$ cat config.mk
export PLATFORM = ihp-sg13g2
export DESIGN_NAME = pulse_width_meter_flat
export DESIGN_NICKNAME = d
export VERILOG_FILES = /design/src/rtl/pulse_width_meter_if.sv /design/src/rtl/pulse_width_meter.sv /design/src/flat_wrapper.sv
export SDC_FILE = /design/constraint.sdc
export NUM_CORES = 1
export LEC_CHECK = 0
export ABC_AREA = 1
export ABC_CLOCK_PERIOD_IN_PS = 1300
export BUFFER_PORTS_ARGS = -buffer_cell sg13g2_buf_2
export CORE_ASPECT_RATIO = 1.2
export CORE_UTILIZATION = 43
export CTS_CLUSTER_DIAMETER = 30
export DETAILED_ROUTE_END_ITERATION = 6
export HOLD_SLACK_MARGIN = 0.02
export PLACE_DENSITY_LB_ADDON = 0.2
export RECOVER_POWER = 50
export SYNTH_ARGS = -nofsm -noshare
export SYNTH_HDL_FRONTEND = slang
export SYNTH_SLANG_ARGS = --single-unit
$ cat constraint.sdc
create_clock -name clock -period 1.3 [get_ports clock]
set_input_delay 0.065 -clock clock [delete_from_list [all_inputs] [get_ports clock]]
set_output_delay 0.065 -clock clock [all_outputs]
set_load 0.03 [all_outputs]
$ cat src/rtl/pulse_width_meter_if.sv
// ============================================================================
// Module   : pulse_width_meter_if
// Purpose  : Pulse input and measurement results of pulse_width_meter.
// Revision : 1.0
// ============================================================================
`default_nettype none

interface pulse_width_meter_if #(
  parameter int WIDTH = 8
) ();
  logic             signal;
  logic [WIDTH-1:0] high_width;
  logic [WIDTH-1:0] period;
  logic [WIDTH-1:0] pulse_count;
  logic             valid;
  logic             overflow;

  // master drives the pulse train and reads results; slave is the meter
  modport master (
    output signal,
    input  high_width,
    input  period,
    input  pulse_count,
    input  valid,
    input  overflow
  );

  modport slave (
    input  signal,
    output high_width,
    output period,
    output pulse_count,
    output valid,
    output overflow
  );
endinterface

`default_nettype wire

$ cat src/rtl/pulse_width_meter.sv
// ============================================================================
// Module   : pulse_width_meter
// Purpose  : Measures high width and period of an asynchronous pulse train.
//            Optional macro PULSE_METER_GLITCH_FILTER_EN drops 1-cycle glitches.
// Revision : 1.0
// ============================================================================
`default_nettype none

module pulse_width_meter #(
  parameter int WIDTH = 8
) (
  input  wire logic           clock,
  input  wire logic           reset_n,
  pulse_width_meter_if.slave  bus
);

  localparam logic [WIDTH-1:0] C_MAX = {WIDTH{1'b1}};
  localparam logic [WIDTH-1:0] C_ONE = {{(WIDTH-1){1'b0}}, 1'b1};

  typedef enum logic [1:0] {
    S_IDLE = 2'd0,
    S_HIGH = 2'd1,
    S_LOW  = 2'd2
  } state_t;

  state_t           r_state;
  state_t           w_state_nxt;

  logic             r_meta;
  logic             r_sync;
  logic             r_prev;
  logic             w_level;
  logic             w_rise;
  logic             w_fall;

  logic [WIDTH-1:0] r_hcnt;
  logic [WIDTH-1:0] r_pcnt;
  logic [WIDTH-1:0] r_high_width;
  logic [WIDTH-1:0] r_period;
  logic [WIDTH-1:0] r_pulse_count;
  logic             r_valid;
  logic             r_overflow;

  logic [WIDTH-1:0] w_hcnt_nxt;
  logic [WIDTH-1:0] w_pcnt_nxt;
  logic [WIDTH-1:0] w_high_width_nxt;
  logic [WIDTH-1:0] w_period_nxt;
  logic [WIDTH-1:0] w_pulse_count_nxt;
  logic             w_valid_nxt;
  logic             w_overflow_nxt;

  logic             w_hsat;
  logic             w_psat;
  logic [WIDTH-1:0] w_hcnt_inc;
  logic [WIDTH-1:0] w_pcnt_inc;

  always_ff @(posedge clock or negedge reset_n) begin
    if (!reset_n) begin
      r_meta <= 1'b0;
      r_sync <= 1'b0;
    end else begin
      r_meta <= bus.signal;
      r_sync <= r_meta;
    end
  end

`ifdef PULSE_METER_GLITCH_FILTER_EN
  logic r_filt;

  // r_meta is the next r_sync sample, so equality means two consecutive equal sync samples
  always_ff @(posedge clock or negedge reset_n) begin
    if (!reset_n) begin
      r_filt <= 1'b0;
    end else if (r_meta == r_sync) begin
      r_filt <= r_sync;
    end
  end

  assign w_level = r_filt;
`else
  assign w_level = r_sync;
`endif

  always_ff @(posedge clock or negedge reset_n) begin
    if (!reset_n) begin
      r_prev <= 1'b0;
    end else begin
      r_prev <= w_level;
    end
  end

  assign w_rise = w_level & ~r_prev;
  assign w_fall = ~w_level & r_prev;

  // counters stick at full scale so a latched measurement reads all-ones
  assign w_hsat     = (r_hcnt == C_MAX);
  assign w_psat     = (r_pcnt == C_MAX);
  assign w_hcnt_inc = w_hsat ? C_MAX : (r_hcnt + C_ONE);
  assign w_pcnt_inc = w_psat ? C_MAX : (r_pcnt + C_ONE);

  always_ff @(posedge clock or negedge reset_n) begin
    if (!reset_n) begin
      r_state       <= S_IDLE;
      r_hcnt        <= '0;
      r_pcnt        <= '0;
      r_high_width  <= '0;
      r_period      <= '0;
      r_pulse_count <= '0;
      r_valid       <= 1'b0;
      r_overflow    <= 1'b0;
    end else begin
      r_state       <= w_state_nxt;
      r_hcnt        <= w_hcnt_nxt;
      r_pcnt        <= w_pcnt_nxt;
      r_high_width  <= w_high_width_nxt;
      r_period      <= w_period_nxt;
      r_pulse_count <= w_pulse_count_nxt;
      r_valid       <= w_valid_nxt;
      r_overflow    <= w_overflow_nxt;
    end
  end

  always_comb begin
    w_state_nxt       = r_state;
    w_hcnt_nxt        = r_hcnt;
    w_pcnt_nxt        = r_pcnt;
    w_high_width_nxt  = r_high_width;
    w_period_nxt      = r_period;
    w_pulse_count_nxt = r_pulse_count;
    w_valid_nxt       = 1'b0;
    w_overflow_nxt    = r_overflow;

    case (r_state)
      S_IDLE: begin
        if (w_rise) begin
          w_state_nxt       = S_HIGH;
          w_hcnt_nxt        = C_ONE;
          w_pcnt_nxt        = C_ONE;
          w_pulse_count_nxt = r_pulse_count + C_ONE;
        end
      end

      S_HIGH: begin
        w_pcnt_nxt = w_pcnt_inc;
        if (w_psat) begin
          w_overflow_nxt = 1'b1;
        end
        if (w_fall) begin
          w_state_nxt      = S_LOW;
          w_high_width_nxt = r_hcnt;
        end else begin
          w_hcnt_nxt = w_hcnt_inc;
          if (w_hsat) begin
            w_overflow_nxt = 1'b1;
          end
        end
      end

      S_LOW: begin
        if (w_rise) begin
          w_state_nxt       = S_HIGH;
          w_period_nxt      = r_pcnt;
          w_valid_nxt       = 1'b1;
          w_pulse_count_nxt = r_pulse_count + C_ONE;
          w_hcnt_nxt        = C_ONE;
          w_pcnt_nxt        = C_ONE;
        end else begin
          w_pcnt_nxt = w_pcnt_inc;
          if (w_psat) begin
            w_overflow_nxt = 1'b1;
          end
        end
      end

      default: begin
        w_state_nxt = S_IDLE;
      end
    endcase
  end

  assign bus.high_width  = r_high_width;
  assign bus.period      = r_period;
  assign bus.pulse_count = r_pulse_count;
  assign bus.valid       = r_valid;
  assign bus.overflow    = r_overflow;

endmodule

`default_nettype wire
$ cat src/flat_wrapper.sv
// flat-port wrapper written by rule: the top's interface ports become plain ports
module pulse_width_meter_flat 
#(
  parameter int WIDTH = 8
)
  (clock, reset_n, bus_signal, bus_high_width, bus_period, bus_pulse_count, bus_valid, bus_overflow);
  pulse_width_meter_if #(.WIDTH(WIDTH)) bus_i ();
  input  wire logic clock;
  input  wire logic reset_n;
  input wire logic [$bits(bus_i.signal)-1:0] bus_signal;
  output wire logic [$bits(bus_i.high_width)-1:0] bus_high_width;
  output wire logic [$bits(bus_i.period)-1:0] bus_period;
  output wire logic [$bits(bus_i.pulse_count)-1:0] bus_pulse_count;
  output wire logic [$bits(bus_i.valid)-1:0] bus_valid;
  output wire logic [$bits(bus_i.overflow)-1:0] bus_overflow;
  assign bus_i.signal = bus_signal;
  assign bus_high_width = bus_i.high_width;
  assign bus_period = bus_i.period;
  assign bus_pulse_count = bus_i.pulse_count;
  assign bus_valid = bus_i.valid;
  assign bus_overflow = bus_i.overflow;
  pulse_width_meter #(.WIDTH(WIDTH)) u_core (.clock(clock), .reset_n(reset_n), .bus(bus_i));
endmodule
==> results.json, run 1 <==
{
  "io_buffers": 28,
  "diodes": 0,
  "layout-drive-gt1-share_pct": 10.73,
  "worstPathRequired_ns": 1.41,
  "yosys_most_used_dff": "dfrbpq_1",
  "antenna_found_initial": 0,
  "synth_cell_types": 26,
  "min_period_ns": 1.134,
  "maxClockFrequency_mhz": 881.6,
  "fin_crit_sh_pct": 87.25,
  "syn_avg_cell_area_sq_um": 17.91,
  "maxSlewViolCount": 0,
  "grt_start_max_net_pins": 9,
  "vias": 1458,
  "postRouteAntennaNets": 0,
  "yosysWarnings": 1,
  "synth_seq_cells": 47,
  "routabilityCongestion": 0.4625,
  "track_usage_pct": 5.157,
  "clock_latency_ns": 0.23,
  "stdcell_count": 261,
  "worstMarginPinSlew_ns": 0.2392,
  "syn_inst": 208,
  "ys_top_cells_by_area": "dfrbpq_1 62%, nand2_1 7.6%, o21ai_1 4.6%",
  "dr.pass1.iters": 4,
  "relSlewSlack_pct": 90.46,
  "start_util_pct": 44.86,
  "synth_largest_area_cell": "dfrbpq_1",
  "end_kind": "flop",
  "power_switching_mw": 1.075,
  "cts_tree": "built",
  "clockPowerShare_pct": 13.4,
  "grt_pass1_wl_um": 9360,
  "num_tap_cells": 0,
  "dp_cells": 248,
  "drtIter0Drc": 64,
  "hp-class": "flop to flop",
  "cts_buffers": 9,
  "maxCapViolations": 0,
  "dieHeight_um": 137.0,
  "cts_sinks": 47,
  "wirelength_um": 5599,
  "path_clk_slew_ns": 0.04,
  "synthTopCellsByCount": "47 x dfrbpq_1, 39 x nand2_1, 19 x o21ai_1, 18 x inv_1, 16 x nor2_1",
  "seqPwrFrac_pct": 63.7,
  "via_per_inst": 5.586,
  "hold_violations": 0,
  "finClkSkew_ns": 0.004101,
  "startpoint_type": "flop",
  "post-route-util_pct": 50.52,
  "max-vdd-ir-drop_v": 0.004851,
  "yosysTopAreaCellShare_pct": 61.81,
  "fin_area_sq_um": 4195,
  "io_pins": 29,
  "synth.yosys.seq_area_share_pct": 61.81,
  "cts.path.max_buffers": 2,
  "grt_pass1_vias": 1546,
  "holdWs_ns": 0.1967,
  "cts_resized": 0,
  "drv_fanout": 0,
  "status": "finished clean",
  "worstSetupPathType": "flop to flop",
  "die_w_um": 120.0,
  "avgRoutedWirePerCell_um": 21.45,
  "p_sw_share_pct": 26.08,
  "p_comb_share_pct": 22.8,
  "syn_to_final_growth_pct": 12.62,
  "placed_area_sq_um": 4068,
  "fill_cells": 502,
  "overflow": 0,
  "fp.coreArea_sq_um": 8303,
  "finalNetCount": 265,
  "dieArea_sq_um": 16430,
  "yosysMostFrequentCell": "dfrbpq_1",
  "p_leak_nw": 272.6,
  "syn_nets": 211,
  "setup_viol": 0,
  "row_count": 26,
  "p_int_mw": 3.045,
  "place_hpwl_um": 4300,
  "worstPathArrival_ns": 1.24,
  "powerDensity_nw_per_um2": 982.2,
  "htreeDepth": 3,
  "crit_fanout": 7,
  "syn_area_sq_um": 3725,
  "cts-root-buf": "buf_4",
  "drc": 0
}
==> registers in the layout, summed over array words and instances (netlist names) <==
register,flops
u_core.bus.high_width,8
u_core.bus.period,8
u_core.bus.pulse_count,8
u_core.r_hcnt,8
u_core.r_pcnt,8
u_core.r_state,2
u_core.bus.overflow,1
u_core.bus.valid,1
u_core.r_meta,1
u_core.r_prev,1
u_core.r_sync,1
==> power by group through the flow <==
| stage | Clock, mW | Sequential [mW] | Combinational [mW] |
|---|---|---|---|
| floorplan | 0 | 2.85 | 0.476 |
| global placement | 0 | 2.65 | 0.993 |
| detailed placement | 0 | 2.66 | 1.01 |
| CTS | 0.580 | 2.63 | 1.01 |
| global route | 0.634 | 2.66 | 1.07 |
| finish | 0.553 | 2.63 | 0.941 |
==> metrics by stage <==
stage / setup WS (ns) / setup TNS [ns] / power, mW
2_1_floorplan: 0.2945 / 0 / 3.321
3_3_place_gp: 0.1471 / 0 / 3.640
3_5_place_dp: 0.07289 / 0 / 3.665
4_1_cts: 0.05291 / 0 / 4.227
5_1_grt: -0.02223 / -0.02739 / 4.366
6_report: 0.1657 / 0 / 4.120
==> path summary, 6_finish.rpt <==
path / slack (ns) / cells past startpoint / endpoint / start
worst max-delay path: 0.17 / 9 / u_core.r_pcnt[1]$_DFFE_PN0P_ / u_core.r_pcnt[1]$_DFFE_PN0P_
worst min-delay path: 0.20 / 0 / u_core.r_sync$_DFF_PN0_ / u_core.r_meta$_DFF_PN0_
worst max register to register: 0.17 / 9 / u_core.r_pcnt[1]$_DFFE_PN0P_ / u_core.r_pcnt[1]$_DFFE_PN0P_
worst min register to register: 0.20 / 0 / u_core.r_sync$_DFF_PN0_ / u_core.r_meta$_DFF_PN0_
max in group asynchronous: 0.38 / 4 / u_core.r_pcnt[1]$_DFFE_PN0P_ / reset_n
min in group asynchronous: 0.38 / 2 / u_core.bus.pulse_count[7]$_DFFE_PN0P_ / reset_n
==> cells by family after synthesis <==
| family | after synthesis | share of synthesized area, % |
|---|---|---|
| flip-flops | 47 | 61.81 |
| AO/OA/AOI/OAI | 35 | 8.620 |
| buffers and inverters | 26 | 4.627 |
| XOR/XNOR | 11 | 4.286 |
| multiplexers | 3 | 1.510 |
| AND/OR/NAND/NOR | 86 | 19.14 |
==> repair_timing <==
action,4_1_cts,5_1_grt
hold endpoints to repair,2,0
setup buffers,0,1
endpoints found under the setup margin,0,7
hold buffers,2,0
==> layer usage <==
metal	wire [um]	global-route usage [%]	up-vias
Metal5	0	0	-
Metal4	66	0	0
Metal2	3181	13.35	635
Metal3	2351	7.806	14
Metal1	-	-	809
==> cell usage in the layout (no fill, tap or decap) <==
master	synthesis	routed
and3_1	1	1
a22oi_1	2	2
nand3_1	8	8
buf_1	2	42
inv_8	1	1
inv_1	18	19
nand2_2	4	3
nor2b_1	5	5
nor2_2	6	6
nor3_2	1	1
and2_1	1	1
inv_4	1	1
nor2b_2	1	1
mux2_2	1	1
a21oi_1	14	14
dfrbpq_1	47	47
buf_2	1	1
buf_4	0	10
xor2_1	3	3
xnor2_1	8	8
o21ai_1	19	19
nor2_1	16	16
inv_2	3	3
mux2_1	2	2
dlygate4sd3_1	0	2
nand2_1	39	40
nor3_1	2	2
nand2b_1	2	2
==> layout make-up <==
cell class / count / area (sq um) / area share, %
inverter: 23 / 148.8 / 3.547
sequential: 47 / 2302 / 54.89
multi-input combinational: 135 / 1246 / 29.71
clock buffer: 9 / 130.6 / 3.114
clock inverter: 1 / 5.443 / 0.1298
timing repair buffer: 46 / 361.1 / 8.607
==> critical path, cell delays in order (launching register included) <==
cell and delay [ns]:
dfrbpq_1 0.23, nand3_1 0.17, nor2_2 0.11, nand2_2 0.08, nor2_2 0.07, nand3_1 0.09
buf_4 0.11, o21ai_1 0.04, nand2_1 0.06, nand2_1 0.04
(Power assumes the default switching activity.)
==> inputs of run 2 (changes only) <==
--- a/config.mk
+++ b/config.mk
@@ -6,9 +6,9 @@
 export NUM_CORES = 1
 export LEC_CHECK = 0
 export ABC_AREA = 1
-export ABC_CLOCK_PERIOD_IN_PS = 1300
+export ABC_CLOCK_PERIOD_IN_PS = 1260
 export BUFFER_PORTS_ARGS = -buffer_cell sg13g2_buf_2
-export CORE_ASPECT_RATIO = 1.2
+export CORE_ASPECT_RATIO = 1.25
 export CORE_UTILIZATION = 43
 export CTS_CLUSTER_DIAMETER = 30
 export DETAILED_ROUTE_END_ITERATION = 6
==> constraint.sdc (replaced) <==
create_clock -name clock -period 1.26 [get_ports clock]
set_input_delay 0.063 -clock clock [delete_from_list [all_inputs] [get_ports clock]]
set_output_delay 0.063 -clock clock [all_outputs]
set_load 0.03 [all_outputs]
==> run 2 against run 1 <==
Net effect:
- register-to-register slack hardly changed
- sequential share of layout area is 0.26 points lower
- critical path depth stayed put
- clock power is 3.6% higher
- critical endpoint is now u_core.r_pcnt[2]$_DFFE_PN0P_
- setup slack better by 0.0090 ns
- largest power group unchanged
==> results.json, run 2 (synthesis results as in run 1) <==
{
  "cts_tree": "built",
  "fp.coreArea_sq_um": 8426,
  "reg2reg_depth": 9,
  "wirelength_um": 5408,
  "powerDensity_nw_per_um2": 1017,
  "start_util_pct": 44.21,
  "status": "finished clean",
  "io_buffers": 28,
  "gr-max-usage-layer": "Metal2",
  "antenna_found_initial": 0,
  "fin_crit_sh_pct": 86.14,
  "worst_slack_ns": 0.1747,
  "startpoint_type": "flop",
  "htreeDepth": 3,
  "worstSetupPathType": "flop to flop",
  "finClkSkew_ns": 0.007050,
  "drc": 0,
  "vias": 1426,
  "maxClockFrequency_mhz": 921.4,
  "r2r-end": "u_core.r_pcnt[2]$_DFFE_PN0P_",
  "via_per_inst": 5.464,
  "min_period_ns": 1.085,
  "overflow": 0,
  "p_leak_nw": 281.6,
  "cts-root-buf": "buf_4",
  "path_clk_slew_ns": 0.04,
  "diodes": 0,
  "end_kind": "flop",
  "finalNetCount": 265,
  "cts_sinks": 47,
  "place_hpwl_um": 4150,
  "cts_buffers": 9,
  "grt_pass1_vias": 1534,
  "dr.pass1.iters": 3,
  "worstPathRequired_ns": 1.36,
  "gr-usage-metal2_pct": 13.63,
  "power_switching_mw": 1.105,
  "crit_chain": "nand3_1 -> nor2_2 -> nand2_2 -> nor2_2 -> nand3_1 -> buf_2 -> nand2_1 -> nand2_1 -> o21ai_1",
  "slowest_stage": "dfrbpq_1",
  "row_count": 27,
  "p_sw_share_pct": 25.77,
  "wl_metal4_um": 9,
  "grt_start_max_net_pins": 9,
  "avgRoutedWirePerCell_um": 20.72,
  "num_tap_cells": 0,
  "r2r_start": "u_core.r_pcnt[1]$_DFFE_PN0P_",
  "drv_fanout": 0,
  "maxCapViolations": 0,
  "dieArea_sq_um": 16440,
  "clockPowerShare_pct": 13.4,
  "pre_cts_ws_ns": 0.1529,
  "syn_to_final_growth_pct": 13.15,
  "fill_cells": 491,
  "grt_pass1_wl_um": 9180,
  "crit_fanout": 7,
  "max_stage_delay_ns": 0.22,
  "cts.path.max_buffers": 2,
  "grtUsagemetal4_pct": 0,
  "wl_metal3_um": 2134,
  "drt-metal2-wl_um": 3264,
  "worstMarginPinSlew_ns": 0.2221,
  "io_pins": 29,
  "rrSetupSlack_ns": 0.17,
  "p_int_mw": 3.182,
  "final_common_cell": "dfrbpq_1",
  "maxSlewViolCount": 0,
  "relSlewSlack_pct": 91.14,
  "worstPathArrival_ns": 1.18,
  "final_cell_mix": "47 x dfrbpq_1, 39 x nand2_1, 26 x buf_1",
  "use_metal3_pct": 7.380,
  "hold_violations": 0,
  "layout-drive-gt1-share_pct": 17.62,
  "routabilityCongestion": 0.4572,
  "seqPwrFrac_pct": 63.1,
  "fin_area_sq_um": 4215,
  "clock_latency_ns": 0.23,
  "p_comb_share_pct": 23.5,
  "setup_viol": 0,
  "hp-class": "input pin to asynchronous set/reset pin",
  "dieHeight_um": 139.1,
  "track_usage_pct": 5.064,
  "rsz0062_at_grt": "no",
  "max-vdd-ir-drop_v": 0.005379,
  "setup_tns_ns": 0,
  "drtIter0Drc": 71,
  "placed_area_sq_um": 4082,
  "die_w_um": 118.2,
  "postRouteAntennaNets": 0
}
run 2: layer usage:
layer	share of wire, %	up-vias
Metal1	-	817
Metal2	60	607
Metal3	39	2
Metal4	0.17	0
Metal5	0	-
run 2: repair_timing:
item | in CTS | in global routing
setup buffers | 0 | 0
endpoints found under the hold margin | 1 | 0
endpoints found under the setup margin | 0 | 1
hold buffers | 1 | 0
resized for setup | 0 | 1
run 2: worst max path at each step:
stage                                                from                                    end  slack (ns)  cells past startpoint
floorplan           u_core.bus.pulse_count[0]$_DFFE_PN0P_  u_core.bus.pulse_count[7]$_DFFE_PN0P_        0.25                      6
global placement             u_core.r_pcnt[1]$_DFFE_PN0P_        u_core.bus.overflow$_DFFE_PN0P_        0.16                      9
detailed placement           u_core.r_pcnt[1]$_DFFE_PN0P_           u_core.r_pcnt[2]$_DFFE_PN0P_        0.15                      9
CTS                          u_core.r_pcnt[0]$_DFFE_PN0P_           u_core.r_pcnt[2]$_DFFE_PN0P_        0.13                      9
global route                      u_core.r_sync$_DFF_PN0_  u_core.bus.pulse_count[7]$_DFFE_PN0P_        0.03                      8
finish                       u_core.r_pcnt[1]$_DFFE_PN0P_           u_core.r_pcnt[2]$_DFFE_PN0P_        0.17                      9
run 2: area by class of cell:
| type | count | area, sq um | area share [%] |
|---|---|---|---|
| sequential | 47 | 2302 | 54.63 |
| multi-input combinational | 135 | 1250 | 29.66 |
| clock inverter | 1 | 5.443 | 0.1291 |
| timing repair buffer | 46 | 377.4 | 8.954 |
| clock buffer | 9 | 130.6 | 3.099 |
| inverter | 23 | 148.8 | 3.530 |
run 2: through the flow:
step	power, mW	hold WS [ns]	instances	util, %
6_report	4.288	0.1308	261	50.02
5_1_grt	4.541	0.1530	261	50.02
4_1_cts	4.359	0.06627	261	50.26
3_5_place_dp	3.780	0.1544	250	48.45
3_3_place_gp	3.773	0.1546	250	48.45
2_1_floorplan	3.427	0.09523	208	-
run 2: critical path, delay by kind of cell, from the launching register on:
family,cells,cell delay (ns)
buffers and inverters,1,0.12
AO/OA/AOI/OAI,1,0.05
flip-flops,1,0.22
AND/OR/NAND/NOR,7,0.56
run 2: power groups by stage:
stage | Clock [mW] | Combinational (mW) | Sequential, mW
finish | 0.573 | 1.01 | 2.71
global route | 0.654 | 1.14 | 2.75
CTS | 0.596 | 1.05 | 2.71
detailed placement | 0 | 1.04 | 2.74
global placement | 0 | 1.04 | 2.73
floorplan | 0 | 0.491 | 2.94
==> inputs of run 3 (changes only) <==
--- a/config.mk
+++ b/config.mk
@@ -13,7 +13,7 @@
 export CTS_CLUSTER_DIAMETER = 30
 export DETAILED_ROUTE_END_ITERATION = 6
 export HOLD_SLACK_MARGIN = 0.02
-export PLACE_DENSITY_LB_ADDON = 0.2
+export PLACE_DENSITY_LB_ADDON = 0.08
 export RECOVER_POWER = 50
 export SYNTH_ARGS = -nofsm -noshare
 export SYNTH_HDL_FRONTEND = slang
==> run 3 against run 2 <==
Net effect:
- critical endpoint is now u_core.bus.overflow$_DFFE_PN0P_
- flip-flop and latch count did not move
- worst hold slack better by 0.066 ns
- sequential power barely moved
- global-route usage rose by 0.23 points
- largest cell class unchanged
==> results.json, run 3 (synthesis results as in run 1) <==
{
  "worstSetupPathType": "flop to flop",
  "avgRoutedWirePerCell_um": 21.18,
  "antenna_found_initial": 0,
  "die_w_um": 118.2,
  "reg2reg_depth": 9,
  "maxSlewViolCount": 0,
  "final_cell_mix": "47 x buf_1, 47 x dfrbpq_1, 39 x nand2_1",
  "grt_start_max_net_pins": 9,
  "via_per_inst": 5.447,
  "htreeDepth": 3,
  "track_usage_pct": 5.295,
  "layout-drive-gt1-share_pct": 10.90,
  "clock_latency_ns": 0.23,
  "postRouteAntennaNets": 0,
  "dieHeight_um": 139.1,
  "finClkSkew_ns": 0.004146,
  "diodes": 0,
  "wirelength_um": 5634,
  "syn_to_final_growth_pct": 13.54,
  "rsz0062_at_grt": "no",
  "io_buffers": 28,
  "num_tap_cells": 0,
  "io_pins": 29,
  "status": "finished clean",
  "dr.pass1.iters": 4,
  "whs_path_depth": 0,
  "startpoint_type": "flop",
  "finalPower_mw": 4.265,
  "cts_buffers": 9,
  "hold_violations": 0,
  "maxCapViolations": 0,
  "cp-startpoint": "u_core.r_pcnt[1]$_DFFE_PN0P_",
  "powerDensity_nw_per_um2": 1009,
  "routabilityCongestion": 0.4545,
  "overflow": 0,
  "worstHoldStart": "u_core.r_meta$_DFF_PN0_",
  "cts-root-buf": "buf_4",
  "worstMarginPinSlew_ns": 0.2157,
  "dp_cells": 252,
  "finalNetCount": 270,
  "fp.coreArea_sq_um": 8426,
  "grt_pass1_vias": 1560,
  "fin_crit_sh_pct": 87.87,
  "cts.path.max_buffers": 2,
  "holdWs_ns": 0.1967,
  "worstPathArrival_ns": 1.23,
  "fill_cells": 519,
  "hp-class": "flop to flop",
  "min_period_ns": 1.107,
  "start_util_pct": 44.21,
  "drv_fanout": 0,
  "row_count": 27,
  "place_hpwl_um": 4354,
  "cts_tree": "built",
  "worstPathRequired_ns": 1.38,
  "maxClockFrequency_mhz": 903.2,
  "drtIter0Drc": 109,
  "grt_pass1_wl_um": 9489,
  "end_kind": "flop",
  "crit_fanout": 7,
  "max-vdd-ir-drop_v": 0.006906,
  "cts_sinks": 47,
  "setup_viol": 0,
  "p_leak_nw": 274.7,
  "r2r_start": "u_core.r_pcnt[1]$_DFFE_PN0P_",
  "stdcell_count": 266,
  "drc": 0,
  "relSlewSlack_pct": 91.40,
  "setup_tns_ns": 0,
  "dieArea_sq_um": 16440,
  "vias": 1449,
  "path_clk_slew_ns": 0.04
}
[run 3: changes by cell type in the layout (fill, tap and decap cells not counted)]
cell	before	now
dlygate4sd3_1	1	2
buf_2	19	2
buf_1	26	47
[run 3: cell type report]
class	count	area, sq um	share of cell area, %
Clock inverter	1	5.443	0.1287
Multi-Input combinational cell	135	1250	29.56
Clock buffer	9	130.6	3.089
Timing Repair Buffer	51	391.9	9.266
Sequential cell	47	2302	54.44
Inverter	23	148.8	3.518
[run 3: path summary, 6_finish.rpt]
| check | end | slack [ns] |
|---|---|---|
| max in group asynchronous | u_core.bus.period[2]$_DFFE_PN0P_ | 0.32 |
| min in group asynchronous | u_core.bus.pulse_count[0]$_DFFE_PN0P_ | 0.44 |
| worst min-delay path | u_core.r_sync$_DFF_PN0_ | 0.20 |
| worst min register to register | u_core.r_sync$_DFF_PN0_ | 0.20 |
| worst max-delay path | u_core.bus.overflow$_DFFE_PN0P_ | 0.15 |
| worst max register to register | u_core.bus.overflow$_DFFE_PN0P_ | 0.15 |
[run 3: critical path, stage by stage (launching register included)]
cell and delay (ns):
dfrbpq_1 0.22, nand3_1 0.15, nor2_2 0.10, nand2_2 0.08, nor2_2 0.08, nand3_1 0.07, buf_2 0.12, nand2_1 0.05
nand2_1 0.07, nand2_1 0.04
[run 3: through the flow]
| step | worst slack [ns] | util, % | instance area (sq um) |
|---|---|---|---|
| detailed placement | 0.08725 | 48.69 | 4102 |
| global placement | 0.1045 | 48.69 | 4102 |
| finish | 0.1528 | 50.19 | 4229 |
| global route | 0.008990 | 50.19 | 4229 |
| CTS | 0.07243 | 50.50 | 4255 |
| floorplan | 0.2545 | - | 3725 |
[run 3: metal layers]
metal	vias up	track usage [%]	share of wire [%]	wire (um)
Metal4	0	0	0.78	44
Metal3	18	8.122	39	2181
Metal2	607	13.71	60	3408
Metal1	824	-	-	-
Metal5	-	0	0	0
[run 3: timing repair]
item | 4_1_cts | 5_1_grt
hold buffers | 1 | 1
endpoints found under the setup margin | 0 | 6
hold endpoints to repair | 1 | 2
setup buffers | 0 | 2
gates resized for setup | 0 | 1
[run 3: report_power, final]
part | total, mW | switching, mW | internal [mW]
logic | 0.981 | 0.639 | 0.342
registers | 2.71 | 0.161 | 2.54
clock network | 0.579 | 0.314 | 0.265
